**config.mk**
```make
export PLATFORM = ihp-sg13g2
export DESIGN_NAME = elevator3_floor_ctrl
export DESIGN_NICKNAME = d
export VERILOG_FILES = /design/src/rtl/elevator3_pkg.sv /design/src/rtl/blink_gen.sv /design/src/rtl/elevator3_floor_ctrl.sv
export SDC_FILE = /design/constraint.sdc
export NUM_CORES = 1
export LEC_CHECK = 0
export BUFFER_PORTS_ARGS = -buffer_cell sg13g2_buf_1
export CORE_ASPECT_RATIO = 1.5
export CORE_MARGIN = 20
export CORE_UTILIZATION = 65
export DETAILED_ROUTE_END_ITERATION = 16
export PLACE_DENSITY_LB_ADDON = 0.25
export SLEW_MARGIN = 10
export SYNTH_ARGS = -nofsm -noshare
export SYNTH_HDL_FRONTEND = slang
export SYNTH_SLANG_ARGS = --single-unit
export TNS_END_PERCENT = 5
```
**constraint.sdc**
```tcl
create_clock -name clock -period 3.55 [get_ports clock]
set_clock_uncertainty 0.15 [all_clocks]
set_input_delay 0.5325 -clock clock [delete_from_list [all_inputs] [get_ports clock]]
set_output_delay 0.5325 -clock clock [all_outputs]
set_load 0.02 [all_outputs]
```
**src/rtl/elevator3_pkg.sv**
```systemverilog
// Shared definitions for the three-floor elevator controller.
//   state_t      : controller states (idle, travelling up/down, door open)
//   dir_t        : last travel direction, used as the SCAN preference
//   FLOOR0..2    : floor codes as presented to the display
//   floor_onehot : floor code -> one-hot call/serve mask
//   above_mask / below_mask : call bits strictly above / below a floor
package elevator3_pkg;

  typedef enum logic [1:0] {
    ST_IDLE = 2'd0,
    ST_UP   = 2'd1,
    ST_DOWN = 2'd2,
    ST_DOOR = 2'd3
  } state_t;

  typedef enum logic {
    DIR_DOWN = 1'b0,
    DIR_UP   = 1'b1
  } dir_t;

  localparam logic [1:0] FLOOR0 = 2'b00;
  localparam logic [1:0] FLOOR1 = 2'b01;
  localparam logic [1:0] FLOOR2 = 2'b10;

  function automatic logic [2:0] floor_onehot(input logic [1:0] f);
    case (f)
      FLOOR0:  floor_onehot = 3'b001;
      FLOOR1:  floor_onehot = 3'b010;
      FLOOR2:  floor_onehot = 3'b100;
      default: floor_onehot = 3'b000;
    endcase
  endfunction

  function automatic logic [2:0] above_mask(input logic [1:0] f);
    case (f)
      FLOOR0:  above_mask = 3'b110;
      FLOOR1:  above_mask = 3'b100;
      default: above_mask = 3'b000;
    endcase
  endfunction

  function automatic logic [2:0] below_mask(input logic [1:0] f);
    case (f)
      FLOOR1:  below_mask = 3'b001;
      FLOOR2:  below_mask = 3'b011;
      default: below_mask = 3'b000;
    endcase
  endfunction

endpackage

```
**src/rtl/blink_gen.sv**
```systemverilog
// Square-wave divider for the moving-warning blink.
//   clock   : system clock
//   reset_n : synchronous active-low reset (level returns high)
//   restart : restart the pattern; level is high for the next BLINK_HALF cycles
//   enable  : run the divider; when low the output is held high
//   level   : registered blink output, toggles every BLINK_HALF enabled cycles
module blink_gen #(
  parameter int BLINK_HALF = 12_500_000
) (
  input  logic clock,
  input  logic reset_n,
  input  logic restart,
  input  logic enable,
  output logic level
);

  localparam logic [31:0] HALF_LAST = 32'(BLINK_HALF - 1);

  logic [31:0] cnt_reg;

  always_ff @(posedge clock) begin
    if (!reset_n) begin
      cnt_reg <= '0;
      level   <= 1'b1;
    end else if (restart || !enable) begin
      cnt_reg <= '0;
      level   <= 1'b1;
    end else if (cnt_reg == HALF_LAST) begin
      cnt_reg <= '0;
      level   <= ~level;
    end else begin
      cnt_reg <= cnt_reg + 32'd1;
    end
  end

endmodule

```
**src/rtl/elevator3_floor_ctrl.sv**
```systemverilog
// Three-floor elevator controller: latches calls, schedules travel with a
// direction-preserving (SCAN) policy, times travel and door dwell, and drives
// the floor code and blinking display enable for the 7-segment display.
//   clock      : system clock, rising edge
//   reset_n    : synchronous active-low reset
//   call_req   : call buttons, bit k = floor k
//   floor_code : current floor to the display (00, 01, 10)
//   disp_en    : display enable; blinks while the car moves
//   motor_up   : car moving up
//   motor_down : car moving down
//   door_open  : door open
//   pending    : latched outstanding calls
module elevator3_floor_ctrl
  import elevator3_pkg::*;
#(
  parameter int TRAVEL_CYCLES = 50_000_000,
  parameter int DOOR_CYCLES   = 100_000_000,
  parameter int BLINK_HALF    = 12_500_000
) (
  input  logic       clock,
  input  logic       reset_n,
  input  logic [2:0] call_req,
  output logic [1:0] floor_code,
  output logic       disp_en,
  output logic       motor_up,
  output logic       motor_down,
  output logic       door_open,
  output logic [2:0] pending
);

  localparam logic [31:0] TRAVEL_LAST = 32'(TRAVEL_CYCLES - 1);
  localparam logic [31:0] DOOR_LAST   = 32'(DOOR_CYCLES - 1);

  state_t      state_reg, state_next;
  dir_t        dir_reg, dir_next;
  logic [1:0]  floor_reg, floor_next;
  logic [2:0]  pending_reg, pending_next;
  logic [31:0] cnt_reg, cnt_next;   // shared travel / dwell counter
  logic        motor_up_reg, motor_down_reg, door_open_reg;

  logic [2:0]  served;
  logic [2:0]  call_mask;
  logic [1:0]  arrived;
  logic        has_here, has_above, has_below, has_beyond;
  logic        blink_restart, blink_enable;

  assign has_here  = |(pending_reg & floor_onehot(floor_reg));
  assign has_above = |(pending_reg & above_mask(floor_reg));
  assign has_below = |(pending_reg & below_mask(floor_reg));

  // Floor reached at the end of the current travel period.
  assign arrived    = (state_reg == ST_UP) ? floor_reg + 2'd1 : floor_reg - 2'd1;
  assign has_beyond = (state_reg == ST_UP) ? |(pending_reg & above_mask(arrived))
                                           : |(pending_reg & below_mask(arrived));

  always_comb begin
    state_next = state_reg;
    dir_next   = dir_reg;
    floor_next = floor_reg;
    cnt_next   = cnt_reg;
    served     = 3'b000;
    call_mask  = 3'b111;
    case (state_reg)
      ST_IDLE: begin
        cnt_next = '0;
        if (has_here) begin
          state_next = ST_DOOR;
          served     = floor_onehot(floor_reg);
        end else if (has_above && (dir_reg == DIR_UP || !has_below)) begin
          state_next = ST_UP;
          dir_next   = DIR_UP;
        end else if (has_below) begin
          state_next = ST_DOWN;
          dir_next   = DIR_DOWN;
        end
      end
      ST_UP, ST_DOWN: begin
        if (cnt_reg == TRAVEL_LAST) begin
          cnt_next   = '0;
          floor_next = arrived;
          if (|(pending_reg & floor_onehot(arrived))) begin
            state_next = ST_DOOR;
            served     = floor_onehot(arrived);
          end else if (!has_beyond) begin
            state_next = ST_IDLE;
          end
        end else begin
          cnt_next = cnt_reg + 32'd1;
        end
      end
      ST_DOOR: begin
        // A press at the open floor extends the dwell instead of latching.
        call_mask = ~floor_onehot(floor_reg);
        if (|(call_req & floor_onehot(floor_reg))) begin
          cnt_next = '0;
        end else if (cnt_reg == DOOR_LAST) begin
          cnt_next   = '0;
          state_next = ST_IDLE;
        end else begin
          cnt_next = cnt_reg + 32'd1;
        end
      end
      default: state_next = ST_IDLE;
    endcase
    pending_next = (pending_reg | (call_req & call_mask)) & ~served;
  end

  // The blink pattern starts fresh only when a move begins from IDLE;
  // continuing through an intermediate floor keeps the running phase.
  assign blink_enable  = (state_next == ST_UP) || (state_next == ST_DOWN);
  assign blink_restart = (state_reg == ST_IDLE) && blink_enable;

  always_ff @(posedge clock) begin
    if (!reset_n) begin
      state_reg      <= ST_IDLE;
      dir_reg        <= DIR_UP;
      floor_reg      <= FLOOR0;
      pending_reg    <= 3'b000;
      cnt_reg        <= '0;
      motor_up_reg   <= 1'b0;
      motor_down_reg <= 1'b0;
      door_open_reg  <= 1'b0;
    end else begin
      state_reg      <= state_next;
      dir_reg        <= dir_next;
      floor_reg      <= floor_next;
      pending_reg    <= pending_next;
      cnt_reg        <= cnt_next;
      motor_up_reg   <= (state_next == ST_UP);
      motor_down_reg <= (state_next == ST_DOWN);
      door_open_reg  <= (state_next == ST_DOOR);
    end
  end

  blink_gen #(
    .BLINK_HALF(BLINK_HALF)
  ) u_blink (
    .clock  (clock),
    .reset_n(reset_n),
    .restart(blink_restart),
    .enable (blink_enable),
    .level  (disp_en)
  );

  assign floor_code = floor_reg;
  assign pending    = pending_reg;
  assign motor_up   = motor_up_reg;
  assign motor_down = motor_down_reg;
  assign door_open  = door_open_reg;

endmodule

```
# --- After elaboration in Yosys (flattened, before gate mapping) ---
# Index checks and enable logic that the tools add are counted.
word_totals:
  out_inout_bits: 9
  inputBits: 5
  ff_bits: 76
  wordCells: 96
op_classes:
  n_reduce_logical: 23
  eq_ne: 13
  addsub: 4
  n_mux: 31
  bitwise_logic: 15
op_table:
  columns: ["op", "n"]
  rows:
  - ["32-bit two-way mux", 3]
  - ["32-bit one-hot mux with 3 select lines", 1]
  - ["32-bit by 1-bit adder with 32-bit output, second input constant", 2]
  - ["32-bit by 24-bit == test with 1-bit output, second input constant", 1]
  - ["32-bit by 26-bit == test with 1-bit output, second input constant", 1]
  - ["32-bit by 27-bit == test with 1-bit output, second input constant", 1]
  - ["3-bit AND", 9]
  - ["3-bit OR reduction", 8]
  - ["3-bit two-way mux", 7]
  - ["2-bit two-way mux", 9]
  - ["3-bit one-hot mux with 2 select lines", 3]
  - ["3-bit one-hot mux with 3 select lines", 2]
  - ["2-bit == test, second input constant", 6]
  - ["2-bit by 1-bit == test with 1-bit output, second input constant", 4]
  - ["2-bit one-hot mux with 2 select lines", 2]
  - ["2-bit zero test", 3]
  - ["3-bit inverter", 2]
  - ["2-bit one-hot mux with 3 select lines", 1]
  - ["2-bit OR reduction", 2]
  - ["1-bit logical OR", 3]
  - ["1-bit two-way mux", 3]
  - ["1-bit inverter", 3]
  - ["3-bit bitwise OR", 1]
  - ["3-bit AND reduction", 1]
  - ["other kinds (6)", 8]

# --- Logic depth before layout (Yosys ltp) ---
# Gate-level depths: netlist of the first run.
logic_depth:
  ltp_word: 16
  mapped_depth: 11
  mapped_depth_nobuf: 7

# --- Modules after synthesis ---
# From an unflattened synthesis of the first run, not the netlist that was laid out.
hier_totals:
  cells_unflattened: 459
  area_unflattened_um2: 7691.1
modules_own_cells:
  columns: ["module", "instances", "seq_area_each_um2", "area_per_inst_um2", "cells_each"]
  rows:
  - ["elevator3_floor_ctrl", 1, 2106.5, 4633.9, 293]
  - ["blink_gen", 1, 1616.6, 3057.3, 166]

# --- Worst setup path after synthesis of the first run ---
# Ideal clock, no wire load.
synth_timing:
  path_kind: "register -> register"
  start: "register cnt_reg[0]"
  end: "register u_blink.cnt_reg[3]"
  path_buffers: 4
  arrival_ns: 1.539
  stages_incl_launch_ff: 12
  setup_ns: 0.119
  slack_ns: 1.742
  t_required_ns: 3.281
  synth_period_minus_slack_ns: 1.808
  path_cell_list: "dfrbpq_1 -> and4_1 -> buf_2 -> nand3_1 -> buf_1 -> or4_1 -> o21ai_1 -> buf_2 -> and4_1 -> mux2_2 -> buf_8 -> nor2b_2"
synth_via:
  elab_chain_cells: 9
  elab_cells_between_ends: 13
  cone_classes: "4 x eq/ne; 4 x mux; 5 x reduce/logical"
synth_lines:
  columns: ["item", "line", "text"]
  rows:
  - ["start, declared", "elevator3_floor_ctrl.sv:38", "logic [31:0] cnt_reg, cnt_next;"]
  - ["start signal, assigned", "elevator3_floor_ctrl.sv:128", "cnt_reg <= cnt_next;"]
  - ["32-bit by 27-bit == test with 1-bit output", "elevator3_floor_ctrl.sv:96", "end else if (cnt_reg == DOOR_LAST) begin"]
  - ["2-bit two-way mux", "elevator3_floor_ctrl.sv:96", null]
  - ["2-bit two-way mux", "elevator3_floor_ctrl.sv:94", "if (|(call_req & floor_onehot(floor_reg))) begin"]
  - ["2-bit one-hot mux with 3 select lines (*)", "elevator3_floor_ctrl.sv:63", "case (state_reg)"]
  - ["2-bit by 1-bit == test with 1-bit output or 2-bit == test (tied branches)", "elevator3_floor_ctrl.sv:110", "assign blink_enable = (state_next == ST_UP) || (state_next == ST_DOWN);"]
  - ["1-bit logical OR (*)", "elevator3_floor_ctrl.sv:110", null]
  - ["1-bit logical AND or 1-bit zero test (tied branches)", "elevator3_floor_ctrl.sv:111, blink_gen.sv:25", null]
  - ["1-bit logical OR (*)", "blink_gen.sv:25", "end else if (restart || !enable) begin"]
  - ["3-bit OR reduction (no line) (*)", null, null]
  - ["end signal, assigned", "blink_gen.sv:32", "cnt_reg <= cnt_reg + 32'd1;"]
  - ["end, declared", "blink_gen.sv:19", "logic [31:0] cnt_reg;"]
# Every way passes the cells marked *; elsewhere a longest branch is shown, timed or not.
# A chain may end at the register's enable or synchronous reset.

# --- Worst setup path in the final report of the first run ---
layout_timing:
  start: "register cnt_reg[0]"
  end: "register u_blink.cnt_reg[8]"
# The elaborated chain is that of the path after synthesis.

==> insert_results.sql, run 1 <==
INSERT INTO impl_metrics (metric_group, metric, value, unit) VALUES
('status', 'outcome', 'finished with violations', ''),
('status', 'violations', 'fanout limit', ''),
('synth', 'postSynthRegisterBits', '76', ''),
('timing', 'final_max_slew_viol_count', '0', ''),
('cells_and_area', 'fillCellCount', '557', ''),
('setup_path', 'cp_data_required_time', '3620', 'ps'),
('timing', 'setup_violations', '0', ''),
('power_and_ir_drop', 'netSwitchingPower', '0.318', 'mW'),
('cells_and_area', 'num_antenna_cells', '0', ''),
('power_and_ir_drop', 'netSwitchingFraction', '16.8', '%'),
('setup_path', 'rr_startpoint', 'cnt_reg[0]', ''),
('global_route', 'first_global_vias', '3240', ''),
('timing', 'rsz0062_at_grt', 'no', ''),
('floorplanning', 'core_area', '11900', 'um^2'),
('synth', 'syn_area_per_cell', '16.0', 'um^2'),
('floorplanning', 'num_ports', '14', ''),
('route', 'drtAntennaViolNets', '0', ''),
('setup_path', 'worst-path-stages', '9', ''),
('route', 'detail_route.first_pass.iterations', '4', ''),
('clock_tree', 'cts.reportedPaths.clkPinSlew', '30', 'ps'),
('global_route', 'total_track_usage', '7.44', '%'),
('hold_path', 'holdPathStages', '1', ''),
('timing', 'pins_over_their_fanout_limit', '1', ''),
('clock_tree', 'cts-root-to-sink-buffers', '2', ''),
('setup_path', 'crit_family', 'simple AND/OR/NAND/NOR gates', ''),
('timing', 'minimum_clock_period', '2320', 'ps'),
('synth', 'synthesis.area', '7950', 'um^2'),
('power_and_ir_drop', 'cellPowerDensity', '215', 'nW/um^2'),
('timing', 'max_slew.worst_pin.slew', '445', 'ps'),
('hold_path', 'timing.hold.worst.class', 'flop to flop', ''),
('power_and_ir_drop', 'seq_power_share', '63.0', '%'),
('synth', 'number_of_standard_cells_after_synthesis', '497', ''),
('power_and_ir_drop', 'share_clk_of_total_power', '29.9', '%'),
('timing', 'slew_headroom', '82.2', '%'),
('synth', 'seq_area_frac_synth', '46.9', '%'),
('setup_path', 'sequence_of_cells_on_the_critical_path', 'and4_1, nand3_1, or4_1, o21ai_1, and4_1, mux2_2, buf_1, buf_1, and2_1', ''),
('global_route', 'grt_pass1_wl', '19500', 'um'),
('setup_path', 'critical_path.startpoint_type', 'flop', ''),
('timing', 'maxClockFrequency', '431', 'MHz'),
('global_route', 'grt_antenna_before_repair', '0', ''),
('setup_path', 'setup.worst_path.class', 'flop to flop', ''),
('setup_path', 'r2r.worst_path.cells', '9', ''),
('floorplanning', 'die_area', '22900', 'um^2'),
('clock_tree', 'h-tree-depth', '4', ''),
('setup_path', 'cp-startpoint', 'cnt_reg[0]', ''),
('power_and_ir_drop', 'internal-power', '1.57', 'mW'),
('flow_run', 'drv_cap', '0', ''),
('placement', 'post-dp-hpwl', '8670', 'um'),
('route', 'routed_wl', '11500', 'um'),
('setup_path', 'critical-path-slowest-cell', 'or4_1', ''),
('route', 'detail_route.vias_per_cell', '5.68', ''),
('floorplanning', 'initial_core_util', '66.9', '%'),
('floorplanning', 'die_height', '175', 'um'),
('floorplanning', 'tap-cell-count', '0', ''),
('placement', 'port-buffer-count', '13', ''),
('clock_tree', 'cts_hold_repair.buffers', '0', ''),
('power_and_ir_drop', 'power.combinational.fraction', '7.1', '%'),
('clock_tree', 'tritoncts_clock_tree', 'done', ''),
('timing', 'timing.final.crit_share', '65.4', '%'),
('clock_tree', 'ctsResizeCount', '0', ''),
('floorplanning', 'row_count', '35', ''),
('route', 'initialDrtViolationCount', '285', ''),
('cells_and_area', 'nNetsFinal', '590', ''),
('cells_and_area', 'synthToLayoutAreaGrowth', '10.8', '%'),
('timing', 'hold_violations', '0', ''),
('clock_tree', 'cts_num_sinks', '76', ''),
('power_and_ir_drop', 'leakage_power', '225', 'nW'),
('setup_path', 'reg2reg_to', 'u_blink.cnt_reg[8]', ''),
('hold_path', 'hp-start', 'u_blink.cnt_reg[0]', ''),
('route', 'drc_errors', '0', ''),
('cells_and_area', 'fin_cells', '587', '');
[per-layer routing]
layer	wire (um)	up-vias	track usage [%]	share of wire, %
Metal1	-	1823	-	-
Metal2	6800	1424	21.9	59
Metal3	4190	88	9.57	36
Metal4	499	0	0	4.3
Metal5	0	-	0	0
[placed cells by master (no fill, tap or decap), types with 14 or more instances in the layout]
cell / count
dfrbpq_1: 76
tiehi: 76
nor2_1: 61
xnor2_1: 42
nand2_1: 41
and2_1: 38
buf_1: 28
inv_1: 21
o21ai_1: 21
xor2_1: 21
a21oi_1: 17
nand4_1: 16
buf_8: 16
nand3_1: 15
nor3_1: 14
[cells in the mapped netlist, drive strengths merged]
master | instances | area share, %
nor3 | 14 | 1.6
dfrbpq | 76 | 47
nor4 | 11 | 2.1
and4 | 9 | 1.6
or4 | 2 | 0.37
nand4 | 16 | 2.2
nor2b | 13 | 1.5
nor2 | 61 | 5.6
nand2b | 7 | 0.80
and3 | 7 | 1.1
and2 | 38 | 4.3
mux2 | 7 | 1.6
a21oi | 17 | 1.9
nand3 | 15 | 1.7
xnor2 | 42 | 7.7
o21ai | 21 | 2.4
a21o | 1 | 0.16
nand3b | 3 | 0.48
buf | 34 | 3.8
a221oi | 4 | 0.73
nand2 | 41 | 3.7
a22oi | 9 | 1.2
or3 | 3 | 0.48
xor2 | 21 | 3.8
tiehi | 1 | 0.091
inv | 17 | 1.2
or2 | 7 | 0.80
[cells by family (layout without fill, tap and decap cells)]
kind of cell,after synthesis,after routing,share of synthesized area [%]
AO/OA/AOI/OAI,52,52,6.46
flip-flops,76,76,46.9
multiplexers,7,7,1.64
other,1,76,0.0913
buffers and inverters,51,66,5.00
XOR/XNOR,63,63,11.5
AND/OR/NAND/NOR,247,247,28.4
[worst register-to-register path, stage by stage, from the launching register on]
cell	delay, ps
dfrbpq_1	230
and4_1	250
nand3_1	280
or4_1	320
o21ai_1	260
and4_1	220
mux2_2	130
buf_1	120
buf_1	160
and2_1	110
[through the flow]
| step | power, mW | worst slack (ps) | hold slack, ps |
|---|---|---|---|
| floorplan | 1.32 | 1740 | 121 |
| global placement | 1.33 | 1360 | 143 |
| detailed placement | 1.33 | 1260 | 154 |
| CTS | 1.90 | 1230 | 164 |
| global route | 1.95 | 1010 | 173 |
| finish | 1.89 | 1230 | 160 |
[worst max-delay path by stage]
| stage | end | slack [ps] |
|---|---|---|
| after floorplan | u_blink.cnt_reg[3] | 1740 |
| after global placement | u_blink.cnt_reg[14] | 1360 |
| after detailed placement | u_blink.cnt_reg[8] | 1260 |
| after CTS | u_blink.cnt_reg[6] | 1230 |
| after global routing | u_blink.cnt_reg[8] | 1010 |
| final | u_blink.cnt_reg[8] | 1230 |
[final cells by class]
class                           instances  area (um^2)  area share [%]
Clock buffer                           17          392            4.45
Clock inverter                          4         21.8           0.247
Inverter                               17         92.5            1.05
Multi-Input combinational cell        369         3820            43.4
Sequential cell                        76         3720            42.3
Tie cell                               76          552            6.27
Timing Repair Buffer                   28          203            2.31
[power groups by stage]
| stage | sequential, mW | combinational (mW) | clock (mW) |
|---|---|---|---|
| after floorplan | 1.20 | 0.119 | 0 |
| after CTS | 1.19 | 0.133 | 0.581 |
| after detailed placement | 1.20 | 0.132 | 0 |
| after global placement | 1.20 | 0.130 | 0 |
| after global routing | 1.19 | 0.150 | 0.612 |
| final | 1.19 | 0.133 | 0.565 |
No activity file was read; power rests on OpenSTA's default activity.
==> run 2, diff against run 1 <==
--- a/config.mk
+++ b/config.mk
@@ -5,10 +5,11 @@
 export SDC_FILE = /design/constraint.sdc
 export NUM_CORES = 1
 export LEC_CHECK = 0
+export ABC_AREA = 1
 export BUFFER_PORTS_ARGS = -buffer_cell sg13g2_buf_1
 export CORE_ASPECT_RATIO = 1.5
 export CORE_MARGIN = 20
-export CORE_UTILIZATION = 65
+export CORE_UTILIZATION = 61
 export DETAILED_ROUTE_END_ITERATION = 16
 export PLACE_DENSITY_LB_ADDON = 0.25
 export SLEW_MARGIN = 10
==> constraint.sdc (replaced) <==
create_clock -name clock -period 2.4 [get_ports clock]
set_clock_uncertainty 0.15 [all_clocks]
set_input_delay 0.36 -clock clock [delete_from_list [all_inputs] [get_ports clock]]
set_output_delay 0.36 -clock clock [all_outputs]
set_load 0.02 [all_outputs]
==> run 2 against run 1 <==
  * The flow still finishes with violations (fanout limit)
  * Total power up 62%
  * Maximum frequency up 2.1%
  * Sequential power up 53%
  * Clock-buffer cell count unchanged
  * Global-route usage up 0.057 points
  * Area after synthesis down 11%
  * Setup slack worse by 1100 ps
  * Utilization up 0.20 points
  * Final cell count up 3.6%
  * Critical path depth up 8
  * First-iteration DRC count down 41%
  * Largest power group unchanged
==> insert_results.sql, run 2 <==
INSERT INTO impl_metrics (metric_group, metric, value, unit) VALUES
('floorplanning', 'initial_core_util', '63.1', '%'),
('floorplanning', 'row_count', '34', ''),
('timing', 'slew_headroom', '87.5', '%'),
('hold_path', 'holdPathStages', '3', ''),
('cells_and_area', 'num_antenna_cells', '0', ''),
('cells_and_area', 'layout.cells.most_common_list', '85 x nor2_1, 76 x dfrbpq_1, 76 x tiehi', ''),
('flow_run', 'drv_cap', '0', ''),
('setup_path', 'cp_data_required_time', '2440', 'ps'),
('power_and_ir_drop', 'leakage_power', '217', 'nW'),
('synth', 'netlist.top_cell.by_area', 'dfrbpq_1', ''),
('clock_tree', 'worstSkewPairLatency', '330', 'ps'),
('power_and_ir_drop', 'worst_ir_drop_vdd', '5.24', 'mV'),
('synth', 'yosys-top-cells-area', 'dfrbpq_1 53%, nor2_1 8.9%, nor3_1 7.3%', ''),
('setup_path', 'cp-startpoint', 'floor_code[1]', ''),
('synth', 'commonest_cells_in_the_synthesized_netlist', '87 x nor2_1, 76 x dfrbpq_1, 63 x inv_1', ''),
('floorplanning', 'die_area', '22000', 'um^2'),
('cells_and_area', 'ff_latch_area', '3720', 'um^2'),
('cells_and_area', 'design_area', '8340', 'um^2'),
('power_and_ir_drop', 'seq_power_share', '59.6', '%'),
('cells_and_area', 'drive_gt1_share', '7.07', '%'),
('power_and_ir_drop', 'cellPowerDensity', '366', 'nW/um^2'),
('setup_path', 'worst-path-max-fanout', '8', ''),
('clock_tree', 'cts_hold_repair.buffers', '0', ''),
('global_route', 'grt_pass1_wl', '18500', 'um'),
('timing', 'setup_violations', '0', ''),
('power_and_ir_drop', 'power.combinational.fraction', '13.2', '%'),
('status', 'violations', 'fanout limit', ''),
('timing', 'final_max_slew_viol_count', '0', ''),
('setup_path', 'timing.critical_path.to', 'u_blink.cnt_reg[22]', ''),
('setup_path', 'reg2reg_to', 'u_blink.cnt_reg[22]', ''),
('power_and_ir_drop', 'netSwitchingPower', '0.632', 'mW'),
('status', 'outcome', 'finished with violations', ''),
('global_route', 'total_track_usage', '7.49', '%'),
('placement', 'post-dp-hpwl', '8790', 'um'),
('synth', 'number_of_standard_cells_after_synthesis', '477', ''),
('power_and_ir_drop', 'netSwitchingFraction', '20.7', '%'),
('synth', 'synthesis.area', '7090', 'um^2'),
('cells_and_area', 'synthToLayoutAreaGrowth', '17.8', '%'),
('power_and_ir_drop', 'report.power.total', '3.05', 'mW'),
('route', 'detail_route.first_pass.iterations', '4', ''),
('setup_path', 'critical_path.startpoint_type', 'flop', ''),
('synth', 'ys_dominant_reg_cell', 'dfrbpq_1', ''),
('clock_tree', 'cts.reportedPaths.clkPinSlew', '30', 'ps'),
('timing', 'timing.final.crit_share', '94.7', '%'),
('power_and_ir_drop', 'share_clk_of_total_power', '27.2', '%'),
('timing', 'post_route_worst_hold_slack', '126', 'ps'),
('setup_path', 'end_kind', 'flop', ''),
('synth', 'yosys.area.top_type_share', '52.5', '%'),
('clock_tree', 'cts-root-to-sink-buffers', '2', ''),
('setup_path', 'endpoint_arrival_time_on_the_critical_path', '2310', 'ps'),
('cells_and_area', 'mostFrequentLayoutCell', 'nor2_1', ''),
('synth', 'yosys_warnings', '1', ''),
('route', 'drc_errors', '0', ''),
('route', 'detail_route.vias_per_cell', '5.63', ''),
('synth', 'postSynthRegisterBits', '76', ''),
('route', 'dr_total_vias', '3426', ''),
('cells_and_area', 'nNetsFinal', '611', ''),
('placement', 'port-buffer-count', '13', ''),
('route', 'drtAntennaViolNets', '0', ''),
('timing', 'pins_over_their_fanout_limit', '1', ''),
('timing', 'minimum_clock_period', '2270', 'ps'),
('floorplanning', 'die_width', '128', 'um'),
('setup_path', 'setup.worst_path.class', 'flop to flop', ''),
('cells_and_area', 'multiInputGateArea', '2960', 'um^2'),
('setup_path', 'reg2reg_setup_slack', '130', 'ps'),
('timing', 'hold_violations', '0', ''),
('route', 'avgRoutedWirePerCell', '18.8', 'um'),
('setup_path', 'rr_startpoint', 'floor_code[1]', ''),
('power_and_ir_drop', 'internal-power', '2.42', 'mW'),
('global_route', 'grt_antenna_before_repair', '0', ''),
('timing', 'maxClockFrequency', '440', 'MHz'),
('setup_path', 'r2r.worst_path.cells', '17', ''),
('synth', 'syn_area_per_cell', '14.9', 'um^2'),
('synth', 'seq_area_frac_synth', '52.5', '%'),
('timing', 'rsz0062_at_grt', 'yes', ''),
('timing', 'layout_setup_ws', '126', 'ps'),
('synth', 'ys_types', '26', ''),
('clock_tree', 'cts_num_sinks', '76', ''),
('route', 'routed_wl', '11500', 'um'),
('floorplanning', 'core_area', '11200', 'um^2'),
('route', 'initialDrtViolationCount', '167', ''),
('synth', 'synth.most_common_cell', 'nor2_1', ''),
('clock_tree', 'root_buffer', 'buf_4', ''),
('global_route', 'largest_net_degree_at_the_start_of_global_routing', '17', ''),
('global_route', 'overflow_after_grt', '0', ''),
('timing', 'max_slew.worst_pin.slew', '312', 'ps'),
('clock_tree', 'tritoncts_clock_tree', 'done', ''),
('global_route', 'first_global_vias', '3139', ''),
('cells_and_area', 'fillCellCount', '500', ''),
('clock_tree', 'cts_buffers', '17', ''),
('hold_path', 'timing.hold.worst.class', 'input pin to flop', ''),
('floorplanning', 'tap-cell-count', '0', ''),
('floorplanning', 'num_ports', '14', ''),
('placement', 'gpl.final_weighted_congestion', '0.460', ''),
('floorplanning', 'die_height', '172', 'um'),
('placement', 'place_area', '7790', 'um^2'),
('clock_tree', 'h-tree-depth', '4', ''),
('placement', 'pre_cts_setup_slack', '-56.9', 'ps');
==> run 2: changes by cell type after synthesis, sizes merged, moves of 18 or more <==
cell   previous run  this run
nor3             14        67
inv              17        63
xnor2            42         6
and2             38         8
nor2             61        87
buf              34        12
xor2             21         3
==> run 2: how the worst min path moves through the flow <==
stage / start / to
after floorplan: u_blink.cnt_reg[0] / u_blink.cnt_reg[0]
after global placement: u_blink.cnt_reg[0] / u_blink.cnt_reg[0]
after detailed placement: u_blink.cnt_reg[0] / u_blink.cnt_reg[0]
after CTS: reset_n / pending[2]
after global routing: reset_n / pending[2]
final: reset_n / pending[2]
==> run 2: final cells by class <==
| class | instances | area share (%) |
|---|---|---|
| flip-flops and latches | 76 | 44.6 |
| clock buffers | 17 | 4.70 |
| clock inverters | 4 | 0.261 |
| multi-input cells | 325 | 35.4 |
| inverters | 63 | 4.11 |
| tie cells | 76 | 6.61 |
| repair buffers | 47 | 4.26 |
==> run 2: cells by family after synthesis <==
kind of cell           share of synthesized area [%]
buffers and inverters                           6.07
flip-flops                                      52.5
AND/OR/NAND/NOR                                 32.7
AO/OA/AOI/OAI                                   6.71
other                                          0.102
XOR/XNOR                                        1.84
==> run 2: metal layers <==
metal	wire length, um	share of wire (%)	track usage, %
Metal5	0	0	0
Metal4	598	5.2	0.173
Metal3	3770	33	8.72
Metal2	7090	62	22.9
==> run 2: what timing repair did <==
action,in CTS,in global routing
gates cloned,0,0
setup buffers,0,14
endpoints found under the setup margin,2,37
resized for setup,2,8
pin swaps,0,6
==> run 2: stage by stage <==
stage                     std cells  util, %  setup TNS (ps)
after floorplan                 552        -               0
after global placement          573     69.4               0
after detailed placement        573     69.4           -56.9
after CTS                       594     73.1               0
after global routing            608     74.3            -832
final                           608     74.3               0
==> run 2: power by group through the flow <==
| stage | clock (mW) | combinational (mW) | sequential [mW] |
|---|---|---|---|
| 2_1_floorplan | 0 | 0.281 | 1.84 |
| 4_1_cts | 0.846 | 0.400 | 1.82 |
| 6_report | 0.831 | 0.402 | 1.82 |
| 3_5_place_dp | 0 | 0.398 | 1.84 |
| 3_3_place_gp | 0 | 0.393 | 1.84 |
| 5_1_grt | 0.897 | 0.451 | 1.82 |
==> run 2: worst max-delay path, stage by stage (launching register included) <==
cell and delay, ps:
dfrbpq_1 220, inv_1 70, nor2_1 60, nor2_1 140
nand3_1 140, nand2_1 100, inv_1 60, nor3_1 120
nor3_1 70, nor2_1 90, a21oi_1 50, o21ai_1 180
xnor2_1 100, nor2_1 90, nand2_1 110, buf_1 130
buf_2 130, nor3_1 110
==> run 3, diff against run 2 <==
--- a/config.mk
+++ b/config.mk
@@ -8,10 +8,11 @@
 export ABC_AREA = 1
 export BUFFER_PORTS_ARGS = -buffer_cell sg13g2_buf_1
 export CORE_ASPECT_RATIO = 1.5
-export CORE_MARGIN = 20
+export CORE_MARGIN = 24
 export CORE_UTILIZATION = 61
 export DETAILED_ROUTE_END_ITERATION = 16
 export PLACE_DENSITY_LB_ADDON = 0.25
+export SKIP_LAST_GASP = 1
 export SLEW_MARGIN = 10
 export SYNTH_ARGS = -nofsm -noshare
 export SYNTH_HDL_FRONTEND = slang
==> run 3 against run 2 <==
  * The flow still finishes with violations (fanout limit)
  * Flip-flop and latch count stayed put
  * Clock power is 0.5% lower
  * Sequential power hardly changed
  * Critical path type unchanged
  * Largest cell class unchanged
  * Highest routed layer is now Metal5
==> insert_results.sql, run 3 (synthesis gave the netlist of run 2 again) <==
INSERT INTO impl_metrics (metric_group, metric, value, unit) VALUES
('route', 'detail_route.first_pass.iterations', '5', ''),
('global_route', 'total_track_usage', '6.74', '%'),
('cells_and_area', 'fillCellCount', '492', ''),
('cells_and_area', 'drive_gt1_share', '7.76', '%'),
('placement', 'pre_cts_setup_slack', '28.8', 'ps'),
('cells_and_area', 'design_area', '8360', 'um^2'),
('floorplanning', 'row_count', '34', ''),
('clock_tree', 'cts_hold_repair.buffers', '0', ''),
('clock_tree', 'cts-root-to-sink-buffers', '2', ''),
('route', 'detail_route.vias_per_cell', '5.63', ''),
('route', 'initialDrtViolationCount', '157', ''),
('power_and_ir_drop', 'power.combinational.fraction', '14.6', '%'),
('hold_path', 'timing.hold.worst.class', 'flop to flop', ''),
('placement', 'place_area', '7800', 'um^2'),
('timing', 'timing.final.crit_share', '93.3', '%'),
('setup_path', 'worst-path-max-fanout', '6', ''),
('power_and_ir_drop', 'report.power.total', '3.10', 'mW'),
('cells_and_area', 'post-route-util', '74.0', '%'),
('cells_and_area', 'ff_latch_area', '3720', 'um^2'),
('power_and_ir_drop', 'seq_power_share', '58.7', '%'),
('timing', 'hold_violations', '0', ''),
('floorplanning', 'die_area', '24500', 'um^2'),
('global_route', 'grt_pass1_wl', '18700', 'um'),
('cells_and_area', 'fin_cells', '606', ''),
('cells_and_area', 'nNetsFinal', '609', ''),
('floorplanning', 'tap-cell-count', '0', ''),
('clock_tree', 'cts.reportedPaths.clkPinSlew', '30', 'ps'),
('global_route', 'first_global_vias', '3259', ''),
('power_and_ir_drop', 'leakage_power', '223', 'nW'),
('setup_path', 'critical_path.startpoint_type', 'flop', ''),
('global_route', 'overflow_after_grt', '0', ''),
('clock_tree', 'tritoncts_clock_tree', 'done', ''),
('clock_tree', 'worstSkewPairLatency', '330', 'ps'),
('cells_and_area', 'mostFrequentLayoutCell', 'nor2_1', ''),
('global_route', 'grt_antenna_before_repair', '0', ''),
('power_and_ir_drop', 'worst_ir_drop_vdd', '5.36', 'mV'),
('placement', 'post-dp-hpwl', '8720', 'um'),
('cells_and_area', 'synthToLayoutAreaGrowth', '18.0', '%'),
('route', 'routed_wl', '11200', 'um'),
('cells_and_area', 'layout.cells.most_common_list', '85 x nor2_1, 76 x dfrbpq_1, 76 x tiehi', ''),
('setup_path', 'end_kind', 'flop', ''),
('timing', 'pins_over_their_fanout_limit', '1', ''),
('power_and_ir_drop', 'share_clk_of_total_power', '26.7', '%'),
('timing', 'layout_setup_ws', '162', 'ps'),
('timing', 'rsz0062_at_grt', 'yes', ''),
('flow_run', 'drv_cap', '0', ''),
('power_and_ir_drop', 'netSwitchingFraction', '20.7', '%'),
('setup_path', 'cp_data_required_time', '2450', 'ps'),
('route', 'dr_total_vias', '3409', ''),
('floorplanning', 'die_width', '136', 'um'),
('floorplanning', 'num_ports', '14', ''),
('power_and_ir_drop', 'internal-power', '2.46', 'mW'),
('setup_path', 'setup.worst_path.class', 'flop to flop', ''),
('timing', 'minimum_clock_period', '2240', 'ps'),
('floorplanning', 'initial_core_util', '62.8', '%'),
('status', 'outcome', 'finished with violations', ''),
('floorplanning', 'die_height', '180', 'um'),
('timing', 'finalSetupTns', '0', 'ps'),
('placement', 'gpl.final_weighted_congestion', '0.473', ''),
('route', 'drc_errors', '0', ''),
('timing', 'max_slew.worst_pin.slew', '280', 'ps'),
('timing', 'post_route_worst_hold_slack', '119', 'ps'),
('power_and_ir_drop', 'cellPowerDensity', '371', 'nW/um^2'),
('route', 'avgRoutedWirePerCell', '18.6', 'um'),
('clock_tree', 'cts_buffers', '17', ''),
('placement', 'placed_instances', '574', ''),
('global_route', 'largest_net_degree_at_the_start_of_global_routing', '17', ''),
('clock_tree', 'h-tree-depth', '4', ''),
('status', 'violations', 'fanout limit', ''),
('timing', 'setup_violations', '0', ''),
('power_and_ir_drop', 'netSwitchingPower', '0.643', 'mW'),
('cells_and_area', 'num_antenna_cells', '0', ''),
('timing', 'slew_headroom', '88.8', '%'),
('timing', 'final_max_slew_viol_count', '0', ''),
('timing', 'maxClockFrequency', '447', 'MHz'),
('setup_path', 'endpoint_arrival_time_on_the_critical_path', '2290', 'ps'),
('clock_tree', 'root_buffer', 'buf_4', ''),
('cells_and_area', 'multiInputGateArea', '2980', 'um^2'),
('placement', 'port-buffer-count', '13', ''),
('clock_tree', 'cts_num_sinks', '76', ''),
('floorplanning', 'core_area', '11300', 'um^2'),
('route', 'drtAntennaViolNets', '0', '');
## run 3: repair_timing
item,in CTS,in global routing
pin swaps,0,7
endpoints found under the setup margin,1,36
cloned,0,0
resized for setup,1,14
setup buffers,0,11
## run 3: layer usage
layer / share of wire (%) / track usage, % / vias up / wire length, um
Metal1: - / - / 1813 / -
Metal2: 60 / 19.4 / 1462 / 6710
Metal3: 33 / 8.19 / 132 / 3710
Metal4: 7.3 / 0.743 / 2 / 821
Metal5: 0.062 / 0 / - / 7
## run 3: area by class of cell
class / instances / area share, %
Clock buffer: 17 / 4.69
Clock inverter: 4 / 0.261
Inverter: 63 / 4.10
Multi-Input combinational cell: 325 / 35.7
Sequential cell: 76 / 44.6
Tie cell: 76 / 6.60
Timing Repair Buffer: 45 / 4.13
## run 3: path summary, 6_finish.rpt
kind	from	to	slack, ps	cells after the start
max	cnt_reg[0]	cnt_reg[31]	160	13
min	u_blink.cnt_reg[0]	u_blink.cnt_reg[0]	120	1
max reg2reg	cnt_reg[0]	cnt_reg[31]	160	13
min reg2reg	u_blink.cnt_reg[0]	u_blink.cnt_reg[0]	120	1
## run 3: worst max-delay path: stages (launching register included)
cell and delay (ps):
dfrbpq_1 210, nand2_2 80, nor3_2 130, nand4_1 110
buf_1 140, nor3_2 90, nand4_1 170, nor3_2 120
nand4_1 180, nor3_2 120, nand3_1 190, nor3_2 220
nand3_1 110, a21oi_1 90
## run 3: power groups by stage
stage	Combinational (mW)	Sequential [mW]	Clock [mW]
2_1_floorplan	0.281	1.84	0
3_3_place_gp	0.402	1.84	0
3_5_place_dp	0.409	1.84	0
4_1_cts	0.409	1.82	0.853
5_1_grt	0.517	1.82	0.902
6_report	0.452	1.82	0.827
